==> config.mk <==
export PLATFORM = asap7
export DESIGN_NAME = dfa_ctx_sched
export DESIGN_NICKNAME = d
export VERILOG_FILES = /design/src/rtl/dfa_ctx_sched.sv
export SDC_FILE = /design/constraint.sdc
export NUM_CORES = 1
export LEC_CHECK = 0
export BUFFER_PORTS_ARGS = -buffer_cell BUFx3_ASAP7_75t_R
export CORE_MARGIN = 1.2
export CORE_UTILIZATION = 59
export CORNER = BC
export CTS_CLUSTER_DIAMETER = 10
export DETAILED_ROUTE_END_ITERATION = 10
export GPL_TIMING_DRIVEN = 0
export HOLD_SLACK_MARGIN = 6.0
export MAX_ROUTING_LAYER = M5
export PLACE_DENSITY = 0.95
export SLEW_MARGIN = 20
export SYNTH_ARGS = -nofsm -noshare
export SYNTH_HDL_FRONTEND = slang
export SYNTH_SLANG_ARGS = --single-unit
export TNS_END_PERCENT = 10
==> constraint.sdc <==
# times in ps, capacitances in fF
create_clock -name clk -period 460 [get_ports clk]
set_clock_uncertainty 15 [all_clocks]
set_input_delay 92 -clock clk [delete_from_list [all_inputs] [get_ports clk]]
set_output_delay 92 -clock clk [all_outputs]
set_load 5 [all_outputs]
==> src/rtl/dfa_ctx_sched.sv <==
// dfa_ctx_sched: round-robin time-multiplexer of one combinational DFA engine across NCH symbol streams
//   clk, rst                 clock, synchronous active-high reset
//   req_valid/req_sym        per-channel symbol offers; req_ready one-hot grant
//   ch_clear                 per-channel context restart (beats a same-channel grant)
//   dfa_state_o/dfa_sym_o    granted channel context and symbol to the engine (0 when idle)
//   dfa_next_i/dfa_accept_i  engine result, written back at the next posedge
//   match_valid/match_ch     registered pulse and channel of an accepting transition
//   match_count              saturating count of accepting transitions
module dfa_ctx_sched #(
  parameter int NCH = 4,
  parameter int SW = 2,
  parameter int STW = 3,
  parameter logic [STW-1:0] START_STATE = '0,
  parameter int CW = 16
) (
  input  logic                     clk,
  input  logic                     rst,
  input  logic [NCH-1:0]           req_valid,
  input  logic [NCH*SW-1:0]        req_sym,
  output logic [NCH-1:0]           req_ready,
  input  logic [NCH-1:0]           ch_clear,
  output logic [STW-1:0]           dfa_state_o,
  output logic [SW-1:0]            dfa_sym_o,
  input  logic [STW-1:0]           dfa_next_i,
  input  logic                     dfa_accept_i,
  output logic                     match_valid,
  output logic [$clog2(NCH)-1:0]   match_ch,
  output logic [CW-1:0]            match_count
);
  localparam int PW = $clog2(NCH);
  logic [STW-1:0] ctx_q [NCH];
  logic [STW-1:0] ctx_d [NCH];
  logic [PW-1:0]  rr_q, rr_d, mc_q, mc_d, gidx;
  logic           mv_q, mv_d, gv;
  logic [CW-1:0]  cnt_q, cnt_d;
  logic [NCH-1:0] elig;
  int             idx;
  assign elig = req_valid & ~ch_clear & {NCH{~rst}};
  // Scan downward so the last hit is the nearest eligible channel at or after rr_q.
  always_comb begin
    gv = 1'b0;
    gidx = '0;
    idx = 0;
    for (int k = NCH - 1; k >= 0; k--) begin
      idx = (int'(rr_q) + k) % NCH;
      if (elig[PW'(idx)]) begin
        gv = 1'b1;
        gidx = PW'(idx);
      end
    end
  end
  always_comb begin
    req_ready = gv ? NCH'(1) << gidx : '0;
    dfa_state_o = gv ? ctx_q[gidx] : '0;
    dfa_sym_o = gv ? req_sym[gidx*SW +: SW] : '0;
    match_valid = mv_q;
    match_ch = mc_q;
    match_count = cnt_q;
  end
  // Clears are applied after the write-back; a cleared channel is never granted anyway.
  always_comb begin
    ctx_d = ctx_q;
    if (gv) ctx_d[gidx] = dfa_next_i;
    for (int i = 0; i < NCH; i++) if (ch_clear[i]) ctx_d[i] = START_STATE;
    rr_d = gv ? PW'((int'(gidx) + 1) % NCH) : rr_q;
    mv_d = gv & dfa_accept_i;
    mc_d = gv ? gidx : mc_q;
    cnt_d = (mv_d && cnt_q != {CW{1'b1}}) ? cnt_q + 1'b1 : cnt_q;
  end
  always_ff @(posedge clk) begin
    if (rst) begin
      ctx_q <= '{default: START_STATE};
      rr_q <= '0;
      mv_q <= 1'b0;
      mc_q <= '0;
      cnt_q <= '0;
    end else begin
      ctx_q <= ctx_d;
      rr_q <= rr_d;
      mv_q <= mv_d;
      mc_q <= mc_d;
      cnt_q <= cnt_d;
    end
  end
endmodule

-- Word level (Yosys, flattened, before mapping)
Cells that the tools add are included.
- bits in registers: 33
- input port bits: 22
- $add $sub $neg: 5
- magnitude comparators: 6
- equality and inequality tests: 1
- shift operators: 2
- muxes and demuxes: 29
- bitwise gates (word level): 6
- reductions and logical operators: 6
- operators with widths (cell ; number):
    adder 16 x 1 -> 16 bit, second input constant ; 1
    less-than comparator 2 x 4 -> 1 bit, second input constant ; 4
    inequality test 16 bit, second input constant ; 1
    bitwise mux 12 bit ; 1
    2-to-1 mux 1 bit ; 12
    2-to-1 mux 3 bit ; 4
    2-to-1 mux 2 bit ; 5
    AND 4 bit ; 2
    binary-select mux 1 bit (select 2 bit) ; 4
    OR reduction 2 bit ; 4
    indexed part select 8 x 4 -> 2 bit ; 1
    binary-select mux 3 bit (select 2 bit) ; 1
    demux 3 bit (select 2 bit) ; 1
    adder 2 x 1 -> 2 bit, second input constant ; 2
    adder 2 bit, second input constant ; 2
    2-to-1 mux 4 bit ; 1
    NOT 4 bit ; 1
    << shifter 1 x 2 -> 4 bit, first input constant ; 1
    >= comparator 3 bit, second input constant ; 1
    less-than comparator 3 x 1 -> 1 bit, second input constant ; 1
    NOT 2 -> 3 bit ; 1
    logical AND 1 bit ; 2
    AND 1 bit ; 1
    NOT 1 bit ; 1

-- Depth between registers and ports, before layout
Gate-level depths: netlist of run 1.
- word-level depth: 16
- depth in mapped cells: 8
- gate-level depth less buffers: 6

-- Worst setup path before layout of run 1
Ideal clock, no wire load.
- path type: input-to-output
- start point: input port rst
- end point: output port dfa_state_o[0]
- arrival time: 283.4 ps
- required time: 353.0 ps
- slack: 69.6 ps
- cell stages on the path: 8
- buffers on the path: 3
- path through: BUFx6f > BUFx12f > OR4x1 > OA211x2 > NOR3x1 > BUFx3 > NAND2x1 > AO32x1
- longest elaborated chain between the ends: 14
- ends and longest elaborated chain (element ; line ; source):
    start, declared ; 17 ; input logic rst,
    NOT 1 bit (*) ; 38 ; assign elig = req_valid & ~ch_clear & {NCH{~rst}};
    AND 4 bit (*) ; 38 ;
    binary-select mux 1 bit (select 2 bit) ; 46 ; if (elig[PW'(idx)]) begin
    2-to-1 mux 1 bit (implied by the code) (2 in a row) ; 46 ;
    2-to-1 mux 2 bit (4 in a row) ; 46 ;
    NOT 2 -> 3 bit (implied by the code) ; 54 ; dfa_state_o = gv ? ctx_q[gidx] : '0;
    binary-select mux 3 bit (select 2 bit) ; 54 ;
    2-to-1 mux 3 bit (implied by the code) (2 in a row) ; 54 ;
    2-to-1 mux 3 bit (*) ; 54 ;
    end, declared ; 22 ; output logic [STW-1:0] dfa_state_o,
Mark *: on every way between the ends. The rest lies on a longest branch, timed or not. The select of a mux whose other input is x is not followed.

-- Final worst setup path of run 1
- start point: input port rst
- end point: output port dfa_sym_o[0]
- longest elaborated chain between the ends: 11
- ends and longest elaborated chain (element ; line ; source):
    NOT 1 bit (*) ; 38 ;
    AND 4 bit (*) ; 38 ;
    binary-select mux 1 bit (select 2 bit) ; 46 ;
    2-to-1 mux 1 bit (implied by the code) (2 in a row) ; 46 ;
    2-to-1 mux 2 bit (4 in a row) ; 46 ;
    indexed part select 8 x 4 -> 2 bit ; 55 ; dfa_sym_o = gv ? req_sym[gidx*SW +: SW] : '0;
    2-to-1 mux 2 bit (*) ; 55 ;
    end, declared ; 23 ; output logic [SW-1:0] dfa_sym_o,
Marked as above.

==> reports/qor.yml, run 1 <==
wl_m2_um: 197
stdcell_count: 321
yosysWarningCount: 1
hold_start: "match_count[15]$_SDFFE_PP0P_"
synth_xor_area_frac: 0.0292
dominantRegCellSynth: "DFFHQNx1"
grt_max_degree: 11
ant_nets: 0
grt-ovfl-total: 0
yosysMostFrequentCell: "INVx1"
yosys.area_share.simple: 0.274
async_reset_ff_frac: 0
cts_resized: 0
arrival_ps: 309
synth_top_area_share: 0.350
num_io_pins: 50
fillCellCount: 206
hold_depth: 1
gp_congestion: 0.564
maxSlewViolCount: 0
clock_sinks: 33
startpoint: "rst"
io_buffers: 48
die_area_um2: 85.1
max_freq_mhz: 2410
clk_pin_slew_ps: 21
hold_viol_final: 0
synth_cell_types: 32
setup_viol: 0
cts_root_buf: "BUFx2"
reg2reg_from: "match_count[2]$_SDFFE_PP0P_"
synth_fp_nets: 240
rsz0062_at_grt: "no"
period_share: 0.904
grt_pass1_vias: 2081
hpwl_um: 452
p_leak_nw: 22.2
initialDrtViolationCount: 67
totalPowerFinal_mw: 0.240
powerDensity_nw_per_um2: 7140
syn2layout_area_growth_pct: 22.4
setup-tns-final_ps: 0
ys_seq_area_frac: 0.350
post-place-ws_ps: 46.3
grt_pass1_wl_um: 928
cts_buffers: 5
tightest_slew_ps: 65.3
yosysTopAreaCell: "DFFHQNx1"
worst_setup_path_end_kind: "output port"
ys_seq_elements: 33
synth_fa_ha_area_frac: 0
die_w_um: 9.23
final_core_util: 0.769
worst_ep_required_time_ps: 353
synth_compound_area_frac: 0.253
relSlewSlack: 0.796
syn_inst: 218
r2r_setup_slack_ps: 201
dp_cells: 314
start_util: 0.629
worst_slack_ps: 44.4
startpoint_type: "primary input"
dr_wl_m4_um: 77
yosys-top-cells-area: "DFFHQNx1, OA211x2, INVx1, AND2x2, OAI21x1"
drive_gt1_frac: 0.447
path_max_fanout: 10
drt_wl_total_um: 571
first_pass_iters: 2
syn_area_per_cell_um2: 0.126
ir_drop_mv: 1.55
cap_violations: 0
synth_area_um2: 27.5
avgViaCountPerCell: 6.91
ctsHoldBuffers: 0
criticalPathCategory: "primary input to output port"
cts_setup_buffers: 0
synthTopCellsByCount: "INVx1, DFFHQNx1, OA211x2"
wl_m3_um: 274
status: "finished clean"
grt_usage: 0.110
n_antenna_cell: 0
cts_tree: "built"
rows: 24
drc: 0
coreArea_um2: 43.7
clockBufferDepth: 2
die_y_um: 9.23
wire_per_inst_um: 1.78
min_path_type: "register to register"
period_needed_ps: 416
insertion_delay_ps: 38
nets: 295
h-tree-depth: 2
synth_comb_area_leader: "simple AND/OR/NAND/NOR gates"
via_count: 2219
rr_worst_depth: 6
maxUsedRoutingLayer: "M5"
-- layout by cell type, fill, tap and decap left out, drive strengths merged, types with 3 or more instances in the layout --
cell and instances:
AND2 15, AND3 9, AO21 6, AO32 6
AOI21 3, BUF 64, DFFHQN 33, INV 35
NAND2 13, NOR2 10, NOR3 5, OA21 8
OA211 20, OAI21 11, OR3 8, OR4 10
XNOR2 5
-- report_power, final --
group | internal [mW] | total, mW | switching, mW
clock | 0.0226 | 0.0582 | 0.0356
combinational | 0.0302 | 0.0650 | 0.0348
sequential | 0.113 | 0.117 | 0.00393
-- kinds of logic after synthesis --
kind of cell,after synthesis
xor gates and xnor gates,5
DFF,33
AOI/OAI and AO/OA,59
buffers and inverters,44
and+or+nand+nor,77
-- state kept, by name (all words and copies together), names as in the netlist --
signal       cells
rr_q             2
match_count     16
match_valid      1
match_ch         2
ctx_q           12
-- stage by stage --
step	instance area [um^2]	hold slack (ps)
2_1_floorplan	27.5	21.1
3_3_place_gp	33.1	22.4
3_5_place_dp	33.1	22.7
4_1_cts	33.7	22.9
5_1_grt	33.7	23.8
6_report	33.7	22.6
-- worst max-delay path, cell delays in order --
cell	delay, ps
BUFx6f	12
BUFx12f	15
OR4x1	33
AO32x1	35
NAND2x1	24
BUFx2	32
AO211x2	24
OA211x2	19
BUFx3	16
-- metal layers --
metal,track usage,vias to the layer above
M5,0.0285,0
M6,-,0
M3,0.165,178
M2,0.175,1138
M1,-,871
M7,-,-
M4,0.0435,32
-- path summary, 6_finish.rpt --
path | to
worst max-delay path | dfa_sym_o[0]
worst min-delay path | match_count[15]$_SDFFE_PP0P_
worst max register to register | match_count[0]$_SDFFE_PP0P_
worst min register to register | match_count[15]$_SDFFE_PP0P_
-- area by class of cell --
cell class / count / area, um^2 / share of cell area
Inverter: 35 / 1.53 / 0.0455
Timing Repair Buffer: 48 / 4.20 / 0.125
Buffer: 9 / 1.05 / 0.0312
Clock buffer: 7 / 0.554 / 0.0165
Tap cell: 48 / 1.40 / 0.0416
Multi-Input combinational cell: 141 / 15.3 / 0.455
Sequential cell: 33 / 9.62 / 0.286
Power figures use the tool's default switching activity.
==> inputs of run 2 (changes only) <==
- ABC_AREA: unset -> 1
- CORE_UTILIZATION: 59 -> 60
- PLACE_DENSITY: 0.95 -> 0.94
==> reports/qor.yml, run 2 <==
maxUsedRoutingLayer: "M5"  # unchanged
yosysMostFrequentCell: "AOI21x1"  # was INVx1
rows: 28  # was 24
dominantRegCellSynth: "DFFHQNx1"  # unchanged
tightest_slew_ps: 61.8  # was 65.3 ps
syn2layout_area_growth_pct: 19.9  # was 22.4%
grt_pass1_vias: 2560  # was 2081
criticalPathCategory: "primary input to output port"  # unchanged
grt-ovfl-total: 0  # unchanged
initialDrtViolationCount: 19  # was 67
synth_area_um2: 35.8  # was 27.5 um^2
ir_drop_mv: 4.84  # was 1.55 mV
wl_m3_um: 338  # was 274 um
yosysTopAreaCell: "DFFHQNx1"  # unchanged
drc: 0  # unchanged
ys_seq_area_frac: 0.269  # was 0.350
grt_max_degree: 12  # was 11
max_freq_mhz: 2410  # about the same
via_count: 2634  # was 2219
clock_sinks: 33  # unchanged
worst_setup_path_end_kind: "output port"  # unchanged
cts_root_buf: "BUFx2"  # unchanged
cts_setup_buffers: 0  # unchanged
crit_buf_inv: 3  # was 4
synth_fp_nets: 317  # was 240
final_area_um2: 42.9  # was 33.7 um^2
dr_wl_m4_um: 58  # was 77 um
die_y_um: 10.1  # was 9.23 um
insertion_delay_ps: 39  # was 38 ps
gp_congestion: 0.590  # was 0.564
async_reset_ff_frac: 0  # unchanged
first_pass_iters: 2  # unchanged
startpoint_type: "primary input"  # unchanged
h-tree-depth: 2  # unchanged
synthTopCellsByCount: "AOI21x1, INVx1, DFFHQNx1"  # was INVx1, DFFHQNx1, OA211x2
start_util: 0.617  # was 0.629
worst_ep_required_time_ps: 353  # about the same
maxSlewViolCount: 0  # unchanged
path_cells: "BUFx6f > NOR2x1 > AOI21x1 > NOR2x2 > NAND2x1 > NAND2x1 > AOI21x1 > NAND2x1 > BUFx2 > AOI21x1 > OAI21x1 > AOI21x1 > BUFx3"  # was BUFx6f > BUFx12f > OR4x1 > AO32x1 > NAND2x1 > BUFx2 > AO211x2 > OA211x2 > BUFx3
cap_violations: 0  # unchanged
nets: 372  # was 295
relSlewSlack: 0.807  # was 0.796
fillCellCount: 282  # was 206
cts_resized: 0  # unchanged
period_needed_ps: 416  # about the same
drive_gt1_frac: 0.330  # was 0.447
ys_seq_elements: 33  # unchanged
path_max_fanout: 10  # unchanged
setup_viol: 0  # unchanged
die_w_um: 10.1  # was 9.23 um
p_leak_nw: 26.4  # was 22.2 nW
avgViaCountPerCell: 6.47  # was 6.91
ant_nets: 0  # unchanged
cp_slowest_stage_delay_ps: 32  # was 35 ps
period_share: 0.904  # about the same
placedInstanceArea_um2: 41.6  # was 33.1 um^2
most-common-layout-cells: "AOI21x1, BUFx3, INVx1"  # was BUFx3, INVx1, DFFHQNx1
clk_pin_slew_ps: 25  # was 21 ps
powerDensity_nw_per_um2: 18500  # was 7140 nW/um^2
coreArea_um2: 58.0  # was 43.7 um^2
synth_top_area_share: 0.269  # was 0.350
final_core_util: 0.739  # was 0.769
min_path_type: "register to register"  # unchanged
synth_cell_types: 26  # was 32
setup-tns-final_ps: 0  # unchanged
largest_reg_flops: 16  # unchanged
clockBufferDepth: 2  # unchanged
hold_viol_final: 0  # unchanged
die_area_um2: 102  # was 85.1 um^2
num_io_pins: 50  # unchanged
cts_tree: "built"  # unchanged
cts_buffers: 5  # unchanged
hpwl_um: 542  # was 452 um
layout_commonest_cell: "AOI21x1"  # was BUFx3
yosysWarningCount: 1  # unchanged
yosys-top-cells-area: "DFFHQNx1, AOI21x1, OAI21x1, NOR2x1, INVx1"  # was DFFHQNx1, OA211x2, INVx1, AND2x2, OAI21x1
n_antenna_cell: 0  # unchanged
slowest_stage: "BUFx2"  # was AO32x1
io_buffers: 48  # unchanged
ctsHoldBuffers: 0  # unchanged
crit_family: "simple AND/OR/NAND/NOR gates"  # was compound AO/OA/AOI/OAI gates
syn_inst: 295  # was 218
status: "finished clean"  # unchanged
drt_wl_total_um: 682  # was 571 um
grt_pass1_wl_um: 1150  # was 928 um
wl_m2_um: 259  # was 197 um
rsz0062_at_grt: "no"  # unchanged
grt_usage: 0.114  # was 0.110
wire_per_inst_um: 1.68  # was 1.78 um
syn_area_per_cell_um2: 0.121  # was 0.126 um^2
crit_path_frequent_cell: "AOI21x1"
arrival_ps: 309  # about the same
[run 2: worst reg2reg max path: stages, from the launching register on]
cell and delay, ps:
DFFHQNx1 50, INVx2 18, AND4x1 28, AND3x1 33
NAND2x1 22, NOR2x1 18, AOI21x1 26, BUFx6f 28
AOI21x1 12, OA21x2 17
[run 2: cell families after synthesis]
| group | share of synthesized area |
|---|---|
| xor gates and xnor gates | 0.0269 |
| buffers and inverters | 0.0930 |
| and+or+nand+nor | 0.283 |
| AOI/OAI and AO/OA | 0.328 |
| DFF | 0.269 |
[run 2: cell type report]
cell class	instances	area (um^2)	share of cell area
Sequential cell	33	9.62	0.225
Buffer	13	1.25	0.0293
Inverter	46	2.07	0.0483
Tap cell	56	1.63	0.0381
Clock buffer	8	1.27	0.0296
Multi-Input combinational cell	203	22.8	0.532
Timing Repair Buffer	48	4.20	0.0980
[run 2: worst paths after layout]
| kind | cells after the start | end | from | slack, ps |
|---|---|---|---|---|
| setup / recovery | 13 | dfa_state_o[1] | rst | 44 |
| hold / removal | 1 | match_count[7]$_SDFFE_PP0P_ | match_count[7]$_SDFFE_PP0P_ | 22 |
| setup reg to reg | 9 | match_count[0]$_SDFFE_PP0P_ | match_count[2]$_SDFFE_PP0P_ | 185 |
| hold reg to reg | 1 | match_count[7]$_SDFFE_PP0P_ | match_count[7]$_SDFFE_PP0P_ | 22 |
[run 2: per-layer routing]
layer,vias to the layer above,global-route usage
M6,0,-
M2,1405,0.192
M1,1067,-
M3,133,0.176
M4,29,0.0270
M7,-,-
M5,0,0.0281
[run 2: power by group]
part	total [mW]	internal, mW	switching (mW)
combinational	0.525	0.176	0.349
clock	0.114	0.0727	0.0410
sequential	0.152	0.141	0.0107
total	0.791	0.390	0.401
[run 2: metrics by stage]
step	std cells	worst slack, ps	power (mW)	hold WS, ps
6_report	407	44.3	0.791	21.7
5_1_grt	407	33.3	0.819	23.2
4_1_cts	407	46.8	0.792	22.1
3_5_place_dp	399	46.9	0.681	21.5
3_3_place_gp	399	48.4	0.676	21.0
2_1_floorplan	295	70.6	0.596	20.1
==> inputs of run 3 (changes only) <==
- CORE_MARGIN: 1.2 -> 1.5
==> reports/qor.yml, run 3 (synthesis gave the netlist of run 2 again) <==
criticalPathCategory: "primary input to output port"  # unchanged
first_pass_iters: 3  # was 2
startpoint_type: "primary input"  # unchanged
initialDrtViolationCount: 40  # was 19
insertion_delay_ps: 39  # about the same
arrival_ps: 308  # was 309 ps
grt-ovfl-total: 0  # unchanged
cts_buffers: 5  # unchanged
placedInstanceArea_um2: 41.6  # unchanged
via_count: 2646  # was 2634
grt_pass1_wl_um: 1150  # about the same
avgViaCountPerCell: 6.50  # was 6.47
grt_pass1_vias: 2590  # was 2560
maxSlewViolCount: 0  # unchanged
worst_ep_required_time_ps: 353  # about the same
p_int_mw: 0.364  # was 0.390 mW
n_antenna_cell: 0  # unchanged
cts_resized: 0  # unchanged
ant_nets: 0  # unchanged
syn2layout_area_growth_pct: 18.8  # was 19.9%
p_sw_mw: 0.399  # was 0.401 mW
final_area_um2: 42.5  # was 42.9 um^2
period_needed_ps: 415  # was 416 ps
drt_wl_total_um: 705  # was 682 um
clk_pin_slew_ps: 26  # was 25 ps
setup_viol: 0  # unchanged
hold_viol_final: 0  # unchanged
period_share: 0.902  # was 0.904
most-common-layout-cells: "AOI21x1, BUFx3, INVx1"  # unchanged
combPwrFrac: 0.689  # was 0.664
clockBufferDepth: 2  # unchanged
tightest_slew_ps: 62.8  # was 61.8 ps
io_buffers: 48  # unchanged
gp_congestion: 0.548  # was 0.590
status: "finished clean"  # unchanged
setup-tns-final_ps: 0  # unchanged
num_io_pins: 50  # unchanged
die_area_um2: 115  # was 102 um^2
grt_max_degree: 11  # was 12
min_path_type: "register to register"  # unchanged
worst_setup_path_end_kind: "output port"  # unchanged
die_w_um: 10.7  # was 10.1 um
path_max_fanout: 10  # unchanged
p_seq_frac: 0.199  # was 0.192
wire_per_inst_um: 1.73  # was 1.68 um
layout_commonest_cell: "AOI21x1"  # unchanged
h-tree-depth: 2  # unchanged
ctsHoldBuffers: 0  # unchanged
p_leak_nw: 26.0  # was 26.4 nW
cts_tree: "built"  # unchanged
powerDensity_nw_per_um2: 18000  # was 18500 nW/um^2
rsz0062_at_grt: "no"  # unchanged
drive_gt1_frac: 0.330  # unchanged
relSlewSlack: 0.804  # was 0.807
hpwl_um: 559  # was 542 um
start_util: 0.617  # unchanged
coreArea_um2: 58.0  # unchanged
largest_reg_flops: 16  # unchanged
nets: 372  # unchanged
grt_usage: 0.102  # was 0.114
cts_root_buf: "BUFx2"  # unchanged
clock_sinks: 33  # unchanged
max_freq_mhz: 2410  # about the same
power_frac_clock: 0.112  # was 0.144
ir_drop_mv: 5.54  # was 4.84 mV
cap_violations: 0  # unchanged
swShare: 0.523  # was 0.507
die_y_um: 10.7  # was 10.1 um
rows: 28  # unchanged
cts_setup_buffers: 0  # unchanged
drc: 0  # unchanged
-- run 3: critical path: stages --
cell and delay (ps):
BUFx6f 13, NOR2x1 20, AOI21x1 21, NOR2x2 17
NAND2x1 12, NAND2x1 9, AOI21x1 16, NAND2x1 15
BUFx2 32, AOI21x1 14, OAI21x1 9, AOI21x1 10
BUFx3 19
-- run 3: final timing paths --
kind              slack (ps)                           to  cells past startpoint                        start
setup / recovery          45               dfa_state_o[1]                     13                          rst
hold / removal            22  match_count[7]$_SDFFE_PP0P_                      1  match_count[7]$_SDFFE_PP0P_
setup reg to reg         189  match_count[0]$_SDFFE_PP0P_                      9  match_count[4]$_SDFFE_PP0P_
hold reg to reg           22  match_count[7]$_SDFFE_PP0P_                      1  match_count[7]$_SDFFE_PP0P_
-- run 3: cell type report --
type	count	area [um^2]
well taps	56	1.63
plain buffers	13	1.25
inverters	46	2.07
multi-input cells	203	22.8
flip-flops and latches	33	9.62
repair buffers	48	4.20
clock buffers	8	0.904
fillers	290	15.5
-- run 3: power groups by stage --
stage	logic (mW)	clock network [mW]	registers (mW)
floorplan	0.441	0	0.155
global placement	0.520	0	0.156
detailed placement	0.526	0	0.156
CTS	0.527	0.0852	0.152
global route	0.545	0.0886	0.152
finish	0.526	0.0855	0.152
-- run 3: metrics by stage --
step | std cells | power, mW | setup slack (ps) | utilization | hold slack (ps)
6_report | 407 | 0.763 | 44.9 | 0.733 | 21.7
5_1_grt | 407 | 0.787 | 36.2 | 0.733 | 24.2
4_1_cts | 407 | 0.764 | 46.8 | 0.733 | 21.8
3_5_place_dp | 399 | 0.682 | 46.9 | 0.717 | 21.1
3_3_place_gp | 399 | 0.676 | 49.4 | 0.717 | 20.9
2_1_floorplan | 295 | 0.596 | 70.6 | - | 20.1
-- run 3: routing by layer --
metal	global-route usage	wire length [um]	vias up	part of all wire
M7	-	0	-	0
M6	-	0	0	0
M5	0.0264	27	0	0.038
M4	0.0201	58	27	0.082
M3	0.165	357	144	0.51
M2	0.168	261	1408	0.37
M1	-	-	1067	-
